$ cat src/rtl/div_pkg.sv
// Shared definitions for the sequential integer divider: FSM encoding,
// iteration-counter sizing and result field positions inside tdata.
package div_pkg;

    localparam logic [1:0] ST_IDLE = 2'd0;
    localparam logic [1:0] ST_CALC = 2'd1;
    localparam logic [1:0] ST_DONE = 2'd2;

    // Counter must hold DIVIDEND_W-1; never narrower than one bit.
    function automatic int cnt_width(input int dividend_w);
        return (dividend_w > 1) ? $clog2(dividend_w) : 1;
    endfunction

    // Result layout: {quotient, remainder}, remainder in the low bits.
    localparam int REM_LSB = 0;

    function automatic int rem_msb(input int divisor_w);
        return divisor_w - 1;
    endfunction

    function automatic int quot_lsb(input int divisor_w);
        return divisor_w;
    endfunction

    function automatic int quot_msb(input int dividend_w, input int divisor_w);
        return dividend_w + divisor_w - 1;
    endfunction

endpackage

$ cat src/rtl/div_step.sv
// One combinational restoring-division iteration: shift in the next dividend
// bit, trial-subtract the divisor, keep the difference when it is non-negative.
module div_step #(
    parameter int DIVISOR_W = 16
) (
    input  logic [DIVISOR_W:0]   rem_in,
    input  logic                 dvd_bit,
    input  logic [DIVISOR_W-1:0] divisor,
    output logic [DIVISOR_W:0]   rem_out,
    output logic                 q_bit
);

    localparam int EW = DIVISOR_W + 2;
    localparam int RW = DIVISOR_W + 1;

    logic [EW-1:0] ext;
    logic [EW-1:0] dvs;

    // Trial subtraction on a widened remainder so no bit is lost in the shift.
    always_comb begin
        ext     = {rem_in, dvd_bit};
        dvs     = EW'(divisor);
        q_bit   = (ext >= dvs);
        rem_out = q_bit ? RW'(ext - dvs) : RW'(ext);
    end

endmodule

$ cat src/rtl/int_divider_seq.sv
// Multi-cycle radix-2 restoring divider with AXI-Stream operand and result
// channels. One quotient bit per cycle, optional two's-complement mode.
module int_divider_seq
    import div_pkg::*;
#(
    parameter int DIVIDEND_W = 16,
    parameter int DIVISOR_W  = 16,
    parameter int SIGNED     = 0
) (
    input  logic                            aclk,
    input  logic                            aresetn,
    input  logic                            s_axis_dividend_tvalid,
    output logic                            s_axis_dividend_tready,
    input  logic [DIVIDEND_W-1:0]           s_axis_dividend_tdata,
    input  logic                            s_axis_divisor_tvalid,
    output logic                            s_axis_divisor_tready,
    input  logic [DIVISOR_W-1:0]            s_axis_divisor_tdata,
    output logic                            m_axis_dout_tvalid,
    input  logic                            m_axis_dout_tready,
    output logic [DIVIDEND_W+DIVISOR_W-1:0] m_axis_dout_tdata,
    output logic                            m_axis_dout_tuser
);

    localparam int CW = cnt_width(DIVIDEND_W);

    logic [1:0]                      state_q;
    logic                            rdy_q;
    logic [CW-1:0]                   cnt_q;
    logic                            fin_q;
    logic [DIVIDEND_W-1:0]           dvd_q;     // dividend shifts out, quotient shifts in
    logic [DIVISOR_W-1:0]            dsr_q;
    logic [DIVISOR_W:0]              rem_q;
    logic                            sgn_n_q;
    logic                            sgn_d_q;
    logic                            dz_q;
    logic [DIVISOR_W-1:0]            raw_q;     // raw dividend bits for the divide-by-zero result
    logic [DIVIDEND_W+DIVISOR_W-1:0] tdata_q;
    logic                            tuser_q;

    logic                            accept;
    logic                            dvd_neg;
    logic                            dsr_neg;
    logic [DIVIDEND_W-1:0]           dvd_mag;
    logic [DIVISOR_W-1:0]            dsr_mag;
    logic [DIVISOR_W:0]              rem_nxt;
    logic                            q_bit;
    logic [DIVIDEND_W-1:0]           q_fix;
    logic [DIVISOR_W-1:0]            r_fix;

    assign s_axis_dividend_tready = rdy_q;
    assign s_axis_divisor_tready  = rdy_q;
    assign m_axis_dout_tvalid     = (state_q == ST_DONE);
    assign m_axis_dout_tdata      = tdata_q;
    assign m_axis_dout_tuser      = tuser_q;

    // Joined handshake plus operand magnitudes (negation wraps most-negative onto itself).
    always_comb begin
        accept  = rdy_q && s_axis_dividend_tvalid && s_axis_divisor_tvalid;
        dvd_neg = (SIGNED != 0) && s_axis_dividend_tdata[DIVIDEND_W-1];
        dsr_neg = (SIGNED != 0) && s_axis_divisor_tdata[DIVISOR_W-1];
        dvd_mag = dvd_neg ? (~s_axis_dividend_tdata + DIVIDEND_W'(1)) : s_axis_dividend_tdata;
        dsr_mag = dsr_neg ? (~s_axis_divisor_tdata + DIVISOR_W'(1)) : s_axis_divisor_tdata;
    end

    div_step #(
        .DIVISOR_W (DIVISOR_W)
    ) u_step (
        .rem_in  (rem_q),
        .dvd_bit (dvd_q[DIVIDEND_W-1]),
        .divisor (dsr_q),
        .rem_out (rem_nxt),
        .q_bit   (q_bit)
    );

    // Sign correction of the finished magnitudes; zero divisor overrides everything.
    always_comb begin
        q_fix = (sgn_n_q ^ sgn_d_q) ? (~dvd_q + DIVIDEND_W'(1)) : dvd_q;
        r_fix = sgn_n_q ? (~rem_q[DIVISOR_W-1:0] + DIVISOR_W'(1)) : rem_q[DIVISOR_W-1:0];
        if (dz_q) begin
            q_fix = '1;
            r_fix = raw_q;
        end
    end

    // Control FSM and datapath registers.
    always_ff @(posedge aclk or negedge aresetn) begin
        if (!aresetn) begin
            state_q <= ST_IDLE;
            rdy_q   <= 1'b0;
            cnt_q   <= '0;
            fin_q   <= 1'b0;
            dvd_q   <= '0;
            dsr_q   <= '0;
            rem_q   <= '0;
            sgn_n_q <= 1'b0;
            sgn_d_q <= 1'b0;
            dz_q    <= 1'b0;
            raw_q   <= '0;
            tdata_q <= '0;
            tuser_q <= 1'b0;
        end else begin
            case (state_q)
                ST_IDLE: begin
                    rdy_q <= 1'b1;
                    if (accept) begin
                        rdy_q   <= 1'b0;
                        dvd_q   <= dvd_mag;
                        dsr_q   <= dsr_mag;
                        rem_q   <= '0;
                        cnt_q   <= CW'(DIVIDEND_W - 1);
                        fin_q   <= 1'b0;
                        sgn_n_q <= dvd_neg;
                        sgn_d_q <= dsr_neg;
                        dz_q    <= (s_axis_divisor_tdata == '0);
                        raw_q   <= s_axis_dividend_tdata[DIVISOR_W-1:0];
                        state_q <= ST_CALC;
                    end
                end
                ST_CALC: begin
                    if (!fin_q) begin
                        rem_q <= rem_nxt;
                        dvd_q <= {dvd_q[DIVIDEND_W-2:0], q_bit};
                        if (cnt_q == '0) begin
                            fin_q <= 1'b1;
                        end else begin
                            cnt_q <= cnt_q - CW'(1);
                        end
                    end else begin
                        tdata_q <= {q_fix, r_fix};
                        tuser_q <= dz_q;
                        state_q <= ST_DONE;
                    end
                end
                ST_DONE: begin
                    if (m_axis_dout_tready) begin
                        rdy_q   <= 1'b1;
                        state_q <= ST_IDLE;
                    end
                end
                default: begin
                    state_q <= ST_IDLE;
                end
            endcase
        end
    end

endmodule

$ cat config.mk
export PLATFORM = ihp-sg13g2
export DESIGN_NAME = int_divider_seq
export DESIGN_NICKNAME = d
export VERILOG_FILES = /design/src/rtl/div_pkg.sv /design/src/rtl/div_step.sv /design/src/rtl/int_divider_seq.sv
export SDC_FILE = /design/constraint.sdc
export NUM_CORES = 1
export LEC_CHECK = 0
export BUFFER_PORTS_ARGS = -buffer_cell sg13g2_buf_4
export CAP_MARGIN = 0
export CORE_MARGIN = 25
export CORE_UTILIZATION = 25
export DETAILED_ROUTE_END_ITERATION = 10
export SETUP_SLACK_MARGIN = 0.02
export SYNTH_ARGS = -nofsm -noshare
export SYNTH_HDL_FRONTEND = slang
export SYNTH_SLANG_ARGS = --single-unit
$ cat constraint.sdc
create_clock -name aclk -period 5.35 [get_ports aclk]
set_input_delay 1.07 -clock aclk [delete_from_list [all_inputs] [get_ports aclk]]
set_output_delay 1.07 -clock aclk [all_outputs]
set_load 0.05 [all_outputs]
# Word-level counts from Yosys, hierarchy flattened
# Cells that the tools add are included.
# totals
word_cells	59
output_inout_bits	36
inputBits	37
regBits	107
# op_classes
mux	24
eq_ne	7
add_sub_neg	2
n_reduce_logical	14
n_lt_le_gt_ge	1
# ops
operator	n
$mux 16	4
$mux 17	3
$pmux 17 s2	1
$pmux 16 s2	1
$ge 18x16->1	1
$sub 17x16->17	1
$logic_not 16->1	1
$mux 4	3
$ne 2x2->1 const B	4
$pmux 4 s2	1
$reduce_and 2->1	4
$mux 2	3
$pmux 2 s3	1
$reduce_and 3->1	2
$mux 1	5
$logic_not 4->1	1
$pmux 1 s2	2
$reduce_and 4->1	1
$reduce_bool 2->1	2
$sub 4x1->4 const B	1
$eq 2x1->1 const B	1
$eq 2x2->1 const B	1
$logic_and 1x1->1	2
$logic_not 2->1	1
$ne 2x1->1 const B	1

# Depth between registers and ports, before layout
# depth
depth_word	4
ltp_mapped	15
ltp_nobuf	12

# By module
# A second synthesis with hierarchy kept.
# hier_totals
cells_unflattened	619
hier_area_um2	10695.7
# modules_own_cells
mod	area_each_um2	n_inst	cells_per_inst
int_divider_seq	8538.5	1	410
div_step	2157.2	1	209

# Least setup slack after synthesis
# No wires, ideal clock.
# synth_path
path_kind	input -> register
start	input s_axis_divisor_tvalid
end	register dvd_q[10]
arrival_time_ns	1.788
path_slack_ns	3.438
cell_stages	6
path_cell_list	and4_1 buf_1 nor2_1 inv_1 buf_1 o21ai_1
# synth_between
elab_chain_len	3
# synth_lines
element	line	rtl
start: declaration	int_divider_seq.sv:15	input logic s_axis_divisor_tvalid,
$logic_and 1x1->1	int_divider_seq.sv:58	accept = rdy_q && s_axis_dividend_tvalid && s_axis_divisor_tvalid;
$ne 2x2->1 (no source line)	-	
$reduce_and 3->1 (no source line)	-	
end signal: assignment	int_divider_seq.sv:107	dvd_q <= dvd_mag;
end signal: assignment	int_divider_seq.sv:122	dvd_q <= {dvd_q[DIVIDEND_W-2:0], q_bit};
end: declaration	int_divider_seq.sv:30	logic [DIVIDEND_W-1:0] dvd_q;
# Every way passes these cells.
# A chain may end at the register's enable or synchronous reset.

# Final worst setup path
# layout_path
start	register dvd_q[15]
end	register rem_q[6]
# layout_between
elab_chain_len	4
# layout_lines
element	line	rtl
$sub 17x16->17 or $ge 18x16->1 (tied branches)	div_step.sv:24, div_step.sv:23	
$mux 17 (*)	div_step.sv:24	rem_out = q_bit ? RW'(ext - dvs) : RW'(ext);
$mux 17 (*)	int_divider_seq.sv:120	if (!fin_q) begin
$pmux 17 s2 (*)	int_divider_seq.sv:102	case (state_q)
end signal: assignment	int_divider_seq.sv:121	rem_q <= rem_nxt;
end: declaration	int_divider_seq.sv:32	logic [DIVISOR_W:0] rem_q;
# Every way passes the cells marked *; elsewhere a longest branch is shown, timed or not. The select of a mux whose other input is x is not followed.

==> impl_metrics.csv <==
group,metric,value,unit
outcome,status,"complete, but fails checks",
outcome,violations,"fanout limit",
clocking,cts_setup_buffers,0,
global_route,grt_pass1_wl,29700,microns
logic_synthesis,synth_warnings,1,
layout,multi_input_comb_area,3700,sq um
sta,tightest_slew,0.312,ns
pwr,clkPwrFrac,17.5,%
layout,antenna_cells,0,
floorplan,core-area,37700,sq um
setup_path,crit_arrival,2.51,ns
pwr,ir_drop,0.00414,V
logic_synthesis,synth_area_leader_cell,"dfrbpq_1",
setup_path,crit_type,"reg -> reg",
global_route,antenna_found_initial,0,
floorplan,start_util,25.5,%
place,globalplace.congestion,0.497,
global_route,metal4_usage,0,%
clocking,insertion_delay,0.30,ns
sta,finalCriticalPeriod,2.33,ns
layout,register_area,5240,sq um
clocking,cts_buffers,17,
place,post-dp-hpwl,15600,microns
global_route,grtUsagemetal2,10.6,%
job,cap_viol_max_count,0,
floorplan,std_cell_rows,51,
setup_path,start_kind,"flop",
clocking,cts_buffer_depth,2,
sta,rsz0062_at_grt,"false",
clocking,hold_buffers,0,
sta,drv_fanout,1,
sta,fin_tns_setup,0,ns
global_route,grt_pass1_vias,4273,
detailed_routing,via_per_inst,6.21,
sta,finalSetupViolations,0,
layout,fillers,2477,
floorplan,well_tap_count,0,
logic_synthesis,synth_fp_nets,595,
clocking,cts_tree,"built",
global_route,grt_usage,4.29,%
global_route,grt.overflow.total,0,
detailed_routing,drc_errors,0,
clocking,clkTransAtPathRegs,0.03,ns
sta,hold_viol,0,
floorplan,io_pins,73,
pwr,p_leak,1710,nW
setup_path,crit_path_end_kind,"flop",
pwr,total_power,3.86,mW
layout,layout_common_cells,"107 x dfrbpq_1, 72 x buf_4, 60 x o21ai_1, 58 x inv_1, 52 x buf_1",
layout,mostFrequentLayoutCell,"dfrbpq_1",
setup_path,r2r_slack,3.02,ns
pwr,p_int,2.66,mW
setup_path,timing.rr.end,"rem_q[6]",
sta,fin_ws,3.02,ns
clocking,ctsResizeCount,0,
pwr,power_frac_comb,35.5,%
min_path,min_from,"m_axis_dout_tdata[13]",
detailed_routing,first_pass_iters,4,
logic_synthesis,synthFlopType,"dfrbpq_1",
sta,period_share,43.5,%
detailed_routing,vias,4130,
detailed_routing,first_iter_violations,179,
logic_synthesis,synth_cells,558,
layout,area_growth_syn_to_layout,19.2,%
pwr,p_sw_share,31.2,%
global_route,grt_use_metal3,6.94,%
global_route,grt_busiest_layer,"Metal2",
detailed_routing,wl_per_cell,28.7,microns
place,dp_slack,2.82,ns
floorplan,die_x,246,microns
place,numPortBuffers,72,
logic_synthesis,ys_ff_latch,107,
layout,drive_gt1_share,14.7,%
logic_synthesis,syn_area_per_cell,17.2,sq um
clocking,clock-root-buffer,"buf_8",
setup_path,crit_required,5.53,ns
pwr,powerDensity,338,nW/um^2
global_route,grt_max_degree,17,
detailed_routing,drt_wl_total,19100,microns
min_path,hp-class,"reg -> reg",
pwr,p_seq_share,47.0,%
clocking,clock_sink_count,107,
clocking,cts-htree-levels,4,
setup_path,worstReg2RegStart,"dvd_q[15]",
logic_synthesis,syn_area,9600,sq um
min_path,whs_endpoint,"m_axis_dout_tdata[13]",
layout,finish.utilization,30.4,%
sta,slew_viol_final,0,
min_path,hold_path_depth,2,
floorplan,die_area,60500,sq um
logic_synthesis,synth.top_cells.by_area,"dfrbpq_1 55%, o21ai_1 5.7%, mux2_1 5.3%",
layout,finish.net_count,699,
logic_synthesis,synth_top_area_share,54.6,%
sta,maxSlewHeadroom,87.5,%
pwr,p_sw,1.21,mW
setup_path,crit_start,"dvd_q[15]",
detailed_routing,detail-route-antenna-nets,0,
setup_path,crit_fanout,8,
sta,clock_skew,0.0120,ns
sta,timing.fmax,430,MHz
setup_path,reg2regPathDepth,13,
logic_synthesis,ys_seq_area_share,54.6,%
logic_synthesis,ys_types,36,
floorplan,die-height,246,microns
==> flip-flops by register name (all words and copies together), names as in the netlist <==
register / flops
cnt_q: 4
raw_q: 16
m_axis_dout_tdata: 32
fin_q: 1
dz_q: 1
rem_q: 17
s_axis_dividend_tready: 1
dsr_q: 16
dvd_q: 16
state_q: 2
m_axis_dout_tuser: 1
==> cell type report <==
| class | count | area share, % |
|---|---|---|
| clock buffers | 17 | 6.55 |
| multi-input cells | 357 | 32.3 |
| inverters | 55 | 2.65 |
| repair buffers | 124 | 12.4 |
| clock inverters | 5 | 0.238 |
| flip-flops and latches | 107 | 45.8 |
==> metrics by stage <==
step | area (sq um) | hold slack [ns] | instances
2_1_floorplan | 9600 | 0.268 | 558
3_3_place_gp | 10700 | 0.277 | 643
3_5_place_dp | 10700 | 0.280 | 643
4_1_cts | 11400 | 0.289 | 665
5_1_grt | 11400 | 0.308 | 665
6_report | 11400 | 0.284 | 665
==> metal layers <==
metal	wire length (microns)	part of all wire (%)
Metal5	0	0
Metal2	10000	53
Metal4	422	2.2
Metal3	8630	45
==> power by group through the flow <==
stage	clock (mW)	combinational [mW]	sequential, mW
6_report	0.678	1.37	1.81
4_1_cts	0.690	1.38	1.82
5_1_grt	0.717	1.52	1.86
3_5_place_dp	0	1.38	1.83
3_3_place_gp	0	1.36	1.83
2_1_floorplan	0	0.926	1.92
==> cell usage after synthesis, types with 7 or more instances <==
master and n:
a21oi_1 41, a22oi_1 27, buf_1 28, buf_2 8, dfrbpq_1 107, inv_1 53, mux2_1 28, nand2_1 43
nand2b_1 17, nor2_1 30, nor2b_1 18, nor3_1 20, nor4_1 7, o21ai_1 60, xnor2_1 17, xor2_1 13
==> cells by family after synthesis <==
group / count (synthesis) / synth area share, %
buffers and inverters: 94 / 6.90
multiplexers: 28 / 5.29
AO/OA/AOI/OAI: 137 / 13.9
AND/OR/NAND/NOR: 162 / 14.8
flip-flops: 107 / 54.6
XOR/XNOR: 30 / 4.54
==> worst max path at each step <==
stage,slack [ns],cells after the start,to
floorplan,3.44,6,dvd_q[10]
global placement,2.85,7,raw_q[7]
detailed placement,2.82,7,raw_q[6]
CTS,3.01,13,rem_q[6]
global route,2.80,13,rem_q[6]
finish,3.02,13,rem_q[6]
==> worst max-delay path, cell delays in order, from the launching register on <==
cell and delay (ns):
dfrbpq_1 0.22, nand2b_2 0.16, a221oi_1 0.19, a221oi_1 0.10, o21ai_1 0.25, nand2_2 0.11, a221oi_1 0.21, nor4_2 0.12
a221oi_1 0.25, buf_1 0.25, nor3_1 0.11, xor2_1 0.11, a22oi_1 0.09, inv_1 0.04
No activity file was read; power rests on OpenSTA's default activity.
